### src/rtl/uart_cmd_ctrl.sv
// Host-side command engine of the SRAM tester: turns UART byte frames into
// single-byte SRAM read/write requests and returns one response byte per command.
module uart_cmd_ctrl #(
  parameter int ADDR_W    = 19,
  parameter int TO_CYCLES = 5_000_000
) (
  input  logic              clk,
  input  logic              reset,
  input  logic              rx_done_tick,
  input  logic [7:0]        r_data,
  input  logic              tx_ready,
  output logic              tx_start,
  output logic [7:0]        w_data,
  output logic              mem_req,
  output logic              mem_we,
  output logic [ADDR_W-1:0] mem_addr,
  output logic [7:0]        mem_wdata,
  input  logic [7:0]        mem_rdata,
  input  logic              mem_ack,
  output logic              err
);

  localparam int              TO_W    = $clog2(TO_CYCLES + 1);
  localparam logic [TO_W-1:0] TO_MAX  = TO_W'(TO_CYCLES);
  localparam logic [7:0]      OP_WR   = 8'h57;
  localparam logic [7:0]      OP_RD   = 8'h52;
  localparam logic [7:0]      RSP_OK  = 8'h4B;
  localparam logic [7:0]      RSP_BAD = 8'h3F;

  typedef enum logic [2:0] {IDLE, ADDR, DATA, MEM, SEND} state_t;

  state_t            state_q, state_d;
  logic [ADDR_W-1:0] addr_q, addr_d;
  logic              we_q, we_d;
  logic [7:0]        wdata_q, wdata_d;
  logic [7:0]        rsp_q, rsp_d;
  logic              req_q, req_d;
  logic              txs_q, txs_d;
  logic              err_q, err_d;
  logic [1:0]        cnt_q, cnt_d;
  logic [TO_W-1:0]   to_q, to_d;

  always_ff @(posedge clk or posedge reset) begin
    if (reset) begin
      state_q <= IDLE;
      addr_q  <= '0;
      we_q    <= 1'b0;
      wdata_q <= 8'h00;
      rsp_q   <= 8'h00;
      req_q   <= 1'b0;
      txs_q   <= 1'b0;
      err_q   <= 1'b0;
      cnt_q   <= 2'd0;
      to_q    <= '0;
    end else begin
      state_q <= state_d;
      addr_q  <= addr_d;
      we_q    <= we_d;
      wdata_q <= wdata_d;
      rsp_q   <= rsp_d;
      req_q   <= req_d;
      txs_q   <= txs_d;
      err_q   <= err_d;
      cnt_q   <= cnt_d;
      to_q    <= to_d;
    end
  end

  always_comb begin
    state_d = state_q;
    addr_d  = addr_q;
    we_d    = we_q;
    wdata_d = wdata_q;
    rsp_d   = rsp_q;
    req_d   = req_q;
    txs_d   = 1'b0;
    err_d   = 1'b0;
    cnt_d   = cnt_q;
    to_d    = '0;
    case (state_q)
      IDLE: begin
        if (rx_done_tick) begin
          if (r_data == OP_WR || r_data == OP_RD) begin
            we_d    = (r_data == OP_WR);
            cnt_d   = 2'd0;
            state_d = ADDR;
          end else begin
            rsp_d   = RSP_BAD;
            err_d   = 1'b1;
            state_d = SEND;
          end
        end
      end
      ADDR: begin
        // The 24-bit address shifts in MSB first; bits above ADDR_W fall off the top.
        if (rx_done_tick) begin
          addr_d = ADDR_W'({addr_q, r_data});
          cnt_d  = cnt_q + 2'd1;
          if (cnt_q == 2'd2) state_d = we_q ? DATA : MEM;
        end else if (to_q == TO_MAX) begin
          err_d   = 1'b1;
          state_d = IDLE;
        end else begin
          to_d = to_q + 1'b1;
        end
      end
      DATA: begin
        if (rx_done_tick) begin
          wdata_d = r_data;
          state_d = MEM;
        end else if (to_q == TO_MAX) begin
          err_d   = 1'b1;
          state_d = IDLE;
        end else begin
          to_d = to_q + 1'b1;
        end
      end
      MEM: begin
        // An ack is only honoured once the request is actually on the bus.
        if (rx_done_tick) err_d = 1'b1;
        if (!req_q) begin
          req_d = 1'b1;
        end else if (mem_ack) begin
          req_d   = 1'b0;
          rsp_d   = we_q ? RSP_OK : mem_rdata;
          state_d = SEND;
        end
      end
      SEND: begin
        if (rx_done_tick) err_d = 1'b1;
        if (tx_ready) begin
          txs_d   = 1'b1;
          state_d = IDLE;
        end
      end
      default: state_d = IDLE;
    endcase
  end

  assign tx_start  = txs_q;
  assign w_data    = rsp_q;
  assign mem_req   = req_q;
  assign mem_we    = we_q;
  assign mem_addr  = addr_q;
  assign mem_wdata = wdata_q;
  assign err       = err_q;

endmodule

### config.mk
export PLATFORM = asap7
export DESIGN_NAME = uart_cmd_ctrl
export DESIGN_NICKNAME = d
export VERILOG_FILES = /design/src/rtl/uart_cmd_ctrl.sv
export SDC_FILE = /design/constraint.sdc
export NUM_CORES = 1
export LEC_CHECK = 0
export BUFFER_PORTS_ARGS = -buffer_cell BUFx2_ASAP7_75t_R
export CAP_MARGIN = 20
export CORE_ASPECT_RATIO = 0.6
export CORE_MARGIN = 1
export CORE_UTILIZATION = 60
export CORNER = BC
export DETAILED_ROUTE_END_ITERATION = 16
export PLACE_DENSITY = 0.93
export SLEW_MARGIN = 20
export SYNTH_ARGS = -nofsm -noshare
export SYNTH_HDL_FRONTEND = slang
export SYNTH_SLANG_ARGS = --single-unit
### constraint.sdc
# times in ps, capacitances in fF
create_clock -name clk -period 420 [get_ports clk]
set_input_delay 84 -clock clk [delete_from_list [all_inputs] [get_ports clk]]
set_output_delay 84 -clock clk [all_outputs]
set_load 5 [all_outputs]
Word-level counts from Yosys, hierarchy flattened
Index checks and enable logic that the tools add are counted.
{ "classes": {"add_sub_neg": 2, "muxes": 34, "eq_ne": 16, "reduce_logical": 12} }
{ "ops": {"columns": ["cell", "n"], "rows": [
  ["$mux 23", 3],
  ["$mux 8", 5],
  ["$mux 3", 9],
  ["$add 23x1->23 const B", 1],
  ["$eq 23x23->1 const B", 1],
  ["$eq 8x7->1 const B", 2],
  ["$pmux 8 s2", 1],
  ["$pmux 3 s5", 1],
  ["$ne 2x2->1 const B", 7],
  ["$mux 1", 10],
  ["$reduce_and 5->1", 2],
  ["$eq 3x2->1 const B", 2],
  ["$mux 2", 3],
  ["$pmux 2 s2", 1],
  ["$reduce_and 2->1", 2],
  ["$reduce_and 4->1", 1],
  ["$reduce_bool 2->1", 2],
  ["$reduce_or 2->1", 2],
  ["$eq 3x1->1 const B", 1],
  ["$eq 3x3->1 const B", 1],
  ["$logic_not 3->1", 1],
  ["$ne 3x3->1 const B", 1],
  ["$pmux 1 s3", 1],
  ["$reduce_and 3->1", 1],
  ["3 further kinds", 3]
]} }
{ "totals": {"elab_cells": 74, "register_bits": 67, "input_bits": 21, "out_inout_bits": 39} }

Longest topological paths before layout
Gate-level depths: netlist of run 1.
{ "logic_depth": {"ltp_word": 5, "ltp_mapped": 7, "ltp_nobuf": 5} }

Worst setup path before layout of run 1
OpenSTA, ideal clock, no wires.
{ "synth_timing": {"kind": "flip-flop to flip-flop", "start": "reg to_q[0]", "end": "reg to_q[18]", "t_arrival_ps": 234.4, "synth_period_minus_slack_ps": 249.0, "path_stages_with_launch": 8, "setup_time_ps": 14.6, "path_slack_ps": 171.0, "t_required_ps": 405.4, "n_path_buf": 2, "path_cell_list": "DFFASRHQNx1 -> OR5x2 -> OR4x1 -> BUFx6f -> OR5x1 -> BUFx6f -> XOR2x2 -> AND2x4"} }
{ "synth_via": {"elab_chain_len": 4, "elab_cells_between_ends": 5, "classes_between": "1 x add/sub; 1 x eq/ne; 3 x mux"} }
{ "synth_rtl": {"columns": ["item", "line", "rtl"], "rows": [
  ["from (decl)", "41", "logic [TO_W-1:0] to_q, to_d;"],
  ["from (signal assigned)", "65", "to_q <= to_d;"],
  ["$add 23x1->23 or $eq 23x23->1 (tied branches)", null, null],
  ["$mux 23 (*)", "100, 111", null],
  ["$mux 23 (*)", "96", "if (rx_done_tick) begin"],
  ["$mux 23 (*)", null, null],
  ["via to_d[18]", "41", null]
]} }
The timed path passes the listed nets; every way through them passes the cells marked *.
A chain may end at the register's enable or synchronous reset.

Final worst setup path of run 1
Same ends and word-level chain as after synthesis.

==> impl_metrics.yaml, run 1 <==
setup_path:
  max_stage_delay_ps: 65
  critPathArrivalTime_ps: 318
  cpLargestDelayFamily: "simple AND/OR/NAND/NOR gates"
  reg2reg_to: "to_q[18]$_DFF_PP0_"
  worst-setup-path-type: "reg2reg"
  r2r-start: "to_q[0]$_DFF_PP0_"
  rrSetupSlack_ps: 138
  slowest_stage: "OR5x1"
  path_max_fanout: 10
  reg2regPathDepth: 5
  worstPathRequired_ps: 456
  crit_chain: "OR5x2 > OR4x1 > OR5x1 > XOR2x2 > AND2x4"
  critPathCaptureType: "register"
  start_kind: "register"
  critPathLaunch: "to_q[0]$_DFF_PP0_"
  crit_buf_inv: 0
timing:
  worst_pin_slew_ps: 238.5
  slew-limit-headroom_pct: 25.46
  fin_crit_sh_pct: 67.18
  skew_ps: 2.758
  finalMaxSlewViolations: 0
  rsz0062_at_grt: "no"
  final_hold_viol_count: 0
  fmax_mhz: 3544
  setup_viol: 0
  period_needed_ps: 282.2
  setup_tns_ps: 0
  worst_slack_ps: 137.8
yosys:
  netlist_instances: 343
  post_synth.cell_area_avg_sq_um: 0.1450
  ys.flop_type: "DFFASRHQNx1"
  async_flop_share_pct: 100.0
  synth_area_sq_um: 49.75
  synth-seq-area-share_pct: 51.06
  yosysWarnings: 1
  ys_ff_latch: 67
  yosys.cell_types.count: 34
cts:
  htreeDepth: 3
  cts_sinks: 67
  clkLatencyLatePin_ps: 47
  clockBufferDepth: 2
  cts_setup_buffers: 0
  cts_tree: "built"
  cts_buffers: 9
  clk_pin_slew_ps: 17
  root_buffer: "BUFx4"
  postCtsHoldBufs: 0
  cts_resized: 0
die:
  die_h_um: 9.053
  core_area_sq_um: 79.10
  initial_utilization_pct: 62.89
  ios: 60
  dieWidth_um: 13.76
  design.die.area_sq_um: 124.5
  num_rows: 25
global_routing:
  grt_pass1_vias: 3202
  grt_pass1_wl_um: 1552
  grt_usage_pct: 9.916
  grt_start_max_net_pins: 68
  grt_overflow_total: 0
detailed_routing:
  drc_errors: 0
  wl_m2_um: 329
  vias_per_cell: 7.004
  wl_per_cell_um: 1.849
  vias: 3628
  final_antenna_net_count: 0
  firstDrtPassIters: 4
  m4_length_um: 141
  wl_um: 958
  dr_wl_m3_um: 450
  drtIter0Drc: 136
pwr:
  switching_share_pct: 40.80
  pwr-share-seq_pct: 36.3
  max-vdd-ir-drop_mv: 3.813
  power_frac_comb_pct: 41.6
  p_int_mw: 0.5290
  power.density_mw_per_mm2: 15140
  power.share.clock_pct: 22.2
  leakage_nw: 28.61
  p_switching_mw: 0.3646
finish:
  n_fill_cell: 380
  drive_above_1_share_pct: 29.91
  n_antenna_cell: 0
  final_cell_mix: "DFFASRHQNx1, TIEHIx1, INVx1"
  nets: 484
  area_delta_synth_final_pct: 18.67
hold_path:
  hold_end: "w_data[2]$_DFFE_PP0P_"
  hp-class: "reg2reg"
  min-delay-start: "w_data[2]$_DFFE_PP0P_"
  worstHoldPathCells: 1
place:
  dp_hpwl_um: 697.4
  place_ws_ps: 143.6
  gp_congestion: 0.5869
  portBuffers: 59
flow_run:
  cap_violations: 0
outcome:
  status: "finished clean"
==> cells in the mapped netlist, types with 2 or more instances <==
library cell / n / area share [%]
XOR2x2: 6 / 1.9
AND4x1: 11 / 2.3
XNOR2x2: 2 / 0.64
AND3x1: 19 / 3.3
AO21x1: 10 / 1.8
INVx1: 62 / 5.5
AOI21x1: 5 / 1.2
OA21x2: 30 / 6.2
OAI21x1: 10 / 2.3
OR3x2: 2 / 0.41
BUFx6f: 2 / 0.59
AOI22x1: 3 / 0.88
BUFx2: 14 / 2.1
AO221x1: 3 / 0.88
OR5x1: 4 / 0.94
OR4x1: 7 / 1.4
DFFASRHQNx1: 67 / 51
AND5x1: 5 / 1.2
OR3x1: 11 / 1.9
OA211x2: 5 / 1.2
NAND2x1: 40 / 7.0
NOR2x1: 2 / 0.35
OR2x2: 5 / 0.88
AND2x2: 8 / 1.4
==> flip-flops by register name, summed over array words and instances, names as in the netlist, 2 cells and up <==
register,flops
to_q,23
mem_addr,19
mem_wdata,8
w_data,8
state_q,3
cnt_q,2
==> cell type report <==
class / count / area [sq um] / share of cell area [%]
Clock buffer: 12 / 1.618 / 2.741
Clock inverter: 4 / 0.3499 / 0.5927
Inverter: 62 / 2.726 / 4.618
Multi-Input combinational cell: 196 / 20.16 / 34.16
Sequential cell: 67 / 25.40 / 43.02
Tap cell: 50 / 1.458 / 2.470
Tie cell: 67 / 2.931 / 4.964
Timing Repair Buffer: 60 / 4.389 / 7.434
==> per-stage QoR <==
step	util, %	hold slack (ps)	instance area [sq um]	power (mW)	cells
2_1_floorplan	-	37.23	52.63	0.6203	409
3_3_place_gp	72.15	38.86	57.07	0.6920	502
3_5_place_dp	72.15	38.74	57.07	0.6972	502
4_1_cts	74.64	39.41	59.03	0.8928	518
5_1_grt	74.64	40.63	59.03	0.9183	518
6_report	74.64	39.39	59.03	0.8937	518
==> kinds of logic (layout without fill, tap and decap cells) <==
group	after synthesis	after routing	synth area share (%)
AND/OR/NAND/NOR	120	120	22.83
buffers and inverters	79	138	8.324
AO/OA/AOI/OAI	68	68	15.12
flip-flops	67	67	51.06
XOR/XNOR	8	8	2.579
other	1	67	0.08792
==> layer usage <==
layer | vias up | track usage (%) | share of wire, %
M1 | 1312 | - | -
M2 | 1932 | 23.21 | 34
M3 | 333 | 18.31 | 47
M4 | 51 | 4.423 | 15
M5 | 0 | 2.872 | 3.8
M6 | 0 | 0 | 0
M7 | - | 0 | 0
==> power groups by stage <==
stage	sequential (mW)	clock [mW]	combinational, mW
after CTS	0.324	0.198	0.371
after detailed placement	0.328	0	0.369
after global placement	0.327	0	0.365
after global routing	0.328	0.205	0.385
after floorplan	0.312	0	0.309
final	0.324	0.198	0.371
==> how the worst max path moves through the flow <==
stage / cells after the start / to / slack, ps
after global routing: 5 / to_q[18]$_DFF_PP0_ / 135
final: 5 / to_q[18]$_DFF_PP0_ / 138
after floorplan: 7 / to_q[18]$_DFF_PP0_ / 171
after global placement: 5 / to_q[18]$_DFF_PP0_ / 148
after CTS: 5 / to_q[18]$_DFF_PP0_ / 142
after detailed placement: 5 / to_q[18]$_DFF_PP0_ / 144
No activity file was read; power rests on OpenSTA's default activity.
==> inputs of run 2 (changes only) <==
- CORE_UTILIZATION: 60 -> 52
- PLACE_DENSITY: 0.93 -> 0.86
- clock period: 420 -> 250 ps (I/O delays scaled with it)
==> run 2 against run 1 <==
First-iteration DRC count grew 8.1%. Combinational power grew 78%. Register-to-register slack lost 130 ps. Design area grew 2.2%. Largest cell class unchanged. Cell count grew 3.5%. Sequential share of layout area shrank 0.95 points. Total power grew 66%.
==> impl_metrics.yaml, run 2 (synthesis gave the netlist of run 1 again) <==
finish:
  area_delta_synth_final_pct: 21.34
  largest_reg_flops: 23
  drive_above_1_share_pct: 31.95
  regMostFlops: "to_q"
  final_cell_mix: "DFFASRHQNx1, TIEHIx1, INVx1"
  nets: 500
  n_fill_cell: 480
  final_area_sq_um: 60.36
  fin_cells: 536
  n_antenna_cell: 0
detailed_routing:
  firstDrtPassIters: 4
  wl_per_cell_um: 1.776
  routed.top_layer: "M5"
  drc_errors: 0
  vias: 3621
  dr_wl_m3_um: 432
  wl_m2_um: 358
  m4_length_um: 128
  wl_um: 952
  drtIter0Drc: 147
  vias_per_cell: 6.756
  final_antenna_net_count: 0
cts:
  cts_sinks: 67
  clk_pin_slew_ps: 15
  root_buffer: "BUFx4"
  clockBufferDepth: 2
  cts_resized: 0
  cts_setup_buffers: 0
  htreeDepth: 3
  clkLatencyLatePin_ps: 46
  cts_buffers: 9
  postCtsHoldBufs: 0
  cts_tree: "built"
global_routing:
  grt_pass1_wl_um: 1569
  grt_usage_pct: 8.817
  grt_overflow_total: 0
  grt_pass1_vias: 3268
  grt_start_max_net_pins: 68
pwr:
  power_mw: 1.483
  leakage_nw: 30.59
  power.density_mw_per_mm2: 24570
  max-vdd-ir-drop_mv: 5.776
place:
  portBuffers: 59
  placed_cell_area_sq_um: 58.70
  dp_hpwl_um: 710.6
  gp_congestion: 0.5649
  dp.cells: 522
timing:
  period_needed_ps: 245.0
  setup_tns_ps: 0
  skew_ps: 2.863
  worst_pin_slew_ps: 114.0
  setup_viol: 0
  fmax_mhz: 4082
  rsz0062_at_grt: "no"
  fin_crit_sh_pct: 98.00
  slew-limit-headroom_pct: 64.39
  finalMaxSlewViolations: 0
  final_hold_viol_count: 0
setup_path:
  max_stage_delay_ps: 59
  worst-setup-path-type: "reg2reg"
  worstPathRequired_ps: 283
  slowest_stage: "OR5x1"
  critPathCaptureType: "register"
  crit_chain: "OR5x2 > OR4x1 > OR5x1 > XOR2x2 > AND2x4"
  start_kind: "register"
  critPathArrivalTime_ps: 278
  path_max_fanout: 10
die:
  ios: 60
  design.die.area_sq_um: 140.1
  core_area_sq_um: 91.72
  dieWidth_um: 14.63
  num_rows: 27
  initial_utilization_pct: 54.24
  die_h_um: 9.576
hold_path:
  hp-class: "in2reg"
flow_run:
  cap_violations: 0
outcome:
  status: "finished clean"
==> run 2: final timing paths <==
check	from	end	slack, ps	depth (start not counted)
max	to_q[3]$_DFF_PP0_	to_q[18]$_DFF_PP0_	5	5
min	mem_rdata[4]	w_data[4]$_DFFE_PP0P_	16	3
max reg2reg	to_q[3]$_DFF_PP0_	to_q[18]$_DFF_PP0_	5	5
min reg2reg	w_data[4]$_DFFE_PP0P_	w_data[4]$_DFFE_PP0P_	39	1
max in group asynchronous	reset	to_q[1]$_DFF_PP0_	192	3
min in group asynchronous	reset	mem_wdata[1]$_DFFE_PP0P_	22	3
==> run 2: report_power, final <==
group / switching, mW / internal [mW] / leakage, nW / total [mW]
Clock: 0.137 / 0.156 / 1.33 / 0.293
Sequential: 0.0701 / 0.458 / 7.42 / 0.528
Combinational: 0.387 / 0.275 / 21.8 / 0.662
==> run 2: worst max-delay path, delay by kind of cell (launching register included) <==
family	cells	cell delay, ps
xor gates and xnor gates	1	35
DFF	1	51
and+or+nand+nor	4	145
==> run 2: stage by stage <==
| stage | utilization [%] | setup WS (ps) | hold WS, ps |
|---|---|---|---|
| floorplan | - | 1.020 | 37.23 |
| global placement | 64.00 | 11.23 | 38.36 |
| detailed placement | 64.00 | 8.228 | 38.69 |
| CTS | 65.81 | 5.459 | 15.60 |
| global route | 65.81 | 0.9581 | 13.87 |
| finish | 65.81 | 5.003 | 16.28 |
==> run 2: area by class of cell <==
class	count	area, sq um	area share [%]
Tie cell	67	2.931	4.855
Timing Repair Buffer	76	5.905	9.783
Inverter	62	2.726	4.517
Clock inverter	1	0.08748	0.1449
Tap cell	54	1.575	2.609
Sequential cell	67	25.40	42.08
Multi-Input combinational cell	196	20.16	33.41
Clock buffer	13	1.575	2.609
==> run 2: routing by layer <==
metal  GRT usage, %  vias to the layer above
M7                0                        -
M6                0                        0
M5            2.384                        0
M4            3.668                       44
M3            16.03                      263
M2            21.44                     1972
M1                -                     1342
==> inputs of run 3 (changes only) <==
--- a/config.mk
+++ b/config.mk
@@ -10,3 +10,3 @@
 export CORE_ASPECT_RATIO = 0.6
-export CORE_MARGIN = 1
+export CORE_MARGIN = 2.5
 export CORE_UTILIZATION = 52
@@ -19 +19,2 @@
 export SYNTH_SLANG_ARGS = --single-unit
+export TNS_END_PERCENT = 30
--- a/constraint.sdc
+++ b/constraint.sdc
@@ -4,2 +4,2 @@
 set_output_delay 50 -clock clk [all_outputs]
-set_load 5 [all_outputs]
+set_load 10 [all_outputs]
==> run 3 against run 2 <==
Critical path depth did not move. Die area rose by 58%. Flip-flop and latch count is the same. Total power is 11% higher. Register-to-register slack better by 4 ps. Sequential share of layout area about the same. Worst setup slack better by 3.9 ps. Sequential power rose by 0.8%.
==> impl_metrics.yaml, run 3 (synthesis gave the netlist of run 1 again) <==
timing:
  slew-limit-headroom_pct: 67.42
  final_hold_viol_count: 0
  skew_ps: 3.175
  fmax_mhz: 4148
  finalMaxSlewViolations: 0
  setup_viol: 0
  rsz0062_at_grt: "no"
  hold_ws_ps: 5.429
  worst_slack_ps: 8.934
  period_needed_ps: 241.1
  fin_crit_sh_pct: 96.43
  setup_tns_ps: 0
  worst_pin_slew_ps: 104.3
finish:
  area_delta_synth_final_pct: 21.45
  regMostFlops: "to_q"
  nets: 501
  fin_cells: 538
  final_cell_mix: "DFFASRHQNx1, TIEHIx1, BUFx2"
  n_antenna_cell: 0
  drive_above_1_share_pct: 32.44
  n_fill_cell: 454
  utilization_pct: 65.87
  final_area_sq_um: 60.42
  largest_reg_flops: 23
pwr:
  power.density_mw_per_mm2: 27230
  max-vdd-ir-drop_mv: 6.967
  p_switching_mw: 0.7524
  power.share.clock_pct: 17.8
  power_frac_comb_pct: 49.9
  power_mw: 1.645
  pwr-share-seq_pct: 32.3
  leakage_nw: 30.57
  p_int_mw: 0.8925
  switching_share_pct: 45.74
die:
  die_h_um: 12.58
  initial_utilization_pct: 54.24
  dieWidth_um: 17.63
  num_rows: 27
  core_area_sq_um: 91.72
  design.die.area_sq_um: 221.7
  ios: 60
global_routing:
  grt_overflow_total: 0
  grt_use_m4_pct: 2.814
  global_route.usage.m3_pct: 10.77
  grt_pass1_vias: 3156
  grt_pass1_wl_um: 1659
  grt_start_max_net_pins: 60
  top_usage_layer: "M2"
  grtUsagem2_pct: 13.37
  grt_usage_pct: 5.807
cts:
  htreeDepth: 3
  root_buffer: "BUFx4"
  clk_pin_slew_ps: 15
  cts_setup_buffers: 0
  cts_buffers: 9
  cts_tree: "built"
  cts_sinks: 67
  clockBufferDepth: 2
  clkLatencyLatePin_ps: 47
setup_path:
  critPathArrivalTime_ps: 273
  crit_chain: "OR5x2 > OR4x1 > OR5x2 > XOR2x2 > AND2x4"
  start_kind: "register"
  path_max_fanout: 10
  max_stage_delay_ps: 55
  worst-setup-path-type: "reg2reg"
  critPathCaptureType: "register"
  slowest_stage: "OR5x2"
  worstPathRequired_ps: 282
  path_common_cell: "OR5x2"
detailed_routing:
  drtIter0Drc: 109
  drc_errors: 0
  firstDrtPassIters: 2
  wl_um: 1065
  vias_per_cell: 6.790
  vias: 3653
  wl_per_cell_um: 1.980
  final_antenna_net_count: 0
place:
  gp_congestion: 0.5573
  portBuffers: 59
  dp_hpwl_um: 819.4
  dp.cells: 523
  place_ws_ps: 6.416
  placed_cell_area_sq_um: 58.73
outcome:
  status: "finished clean"
hold_path:
  hp-class: "in2async"
flow_run:
  cap_violations: 0
==> run 3: repair_timing <==
item                                   4_1_cts  5_1_grt
endpoints found under the hold margin        0        0
hold buffers                                 0        0
resized for setup                            0        1
setup endpoints to repair                    0        1
==> run 3: path summary, 6_finish.rpt <==
| path | startpoint | endpoint | slack, ps | cells past startpoint |
|---|---|---|---|---|
| max | to_q[2]$_DFF_PP0_ | to_q[18]$_DFF_PP0_ | 9 | 5 |
| min | reset | mem_wdata[3]$_DFFE_PP0P_ | 5 | 2 |
| max reg2reg | to_q[2]$_DFF_PP0_ | to_q[18]$_DFF_PP0_ | 9 | 5 |
| min reg2reg | w_data[2]$_DFFE_PP0P_ | w_data[2]$_DFFE_PP0P_ | 39 | 1 |
| max in group asynchronous | reset | w_data[3]$_DFFE_PP0P_ | 182 | 3 |
| min in group clk | tx_ready | tx_start$_DFF_PP0_ | 15 | 2 |
==> run 3: cell type report <==
type | instances | area, sq um | share of cell area (%)
clock buffer | 14 | 1.604 | 2.654
clock inverter | 1 | 0.07290 | 0.1207
timing repair buffer | 77 | 5.934 | 9.821
inverter | 62 | 2.726 | 4.513
sequential | 67 | 25.40 | 42.04
multi-input combinational | 196 | 20.18 | 33.40
tap | 54 | 1.575 | 2.606
tie | 67 | 2.931 | 4.850
==> run 3: power groups by stage <==
stage	Clock (mW)	Sequential, mW	Combinational, mW
floorplan	0	0.523	0.672
global placement	0	0.537	0.816
detailed placement	0	0.539	0.821
CTS	0.295	0.531	0.824
global route	0.307	0.537	0.851
finish	0.293	0.532	0.820
==> run 3: routing by layer <==
metal  routed length, um  vias up
M5                    33        2
M7                     0        -
M3                   496      312
M1                     -     1345
M4                   142       52
M6                     0        0
M2                   391     1942
==> run 3: critical path, delay by kind of cell (launching register included) <==
kind	cells	cell delay (ps)
and+or+nand+nor	4	140
DFF	1	52
xor gates and xnor gates	1	32
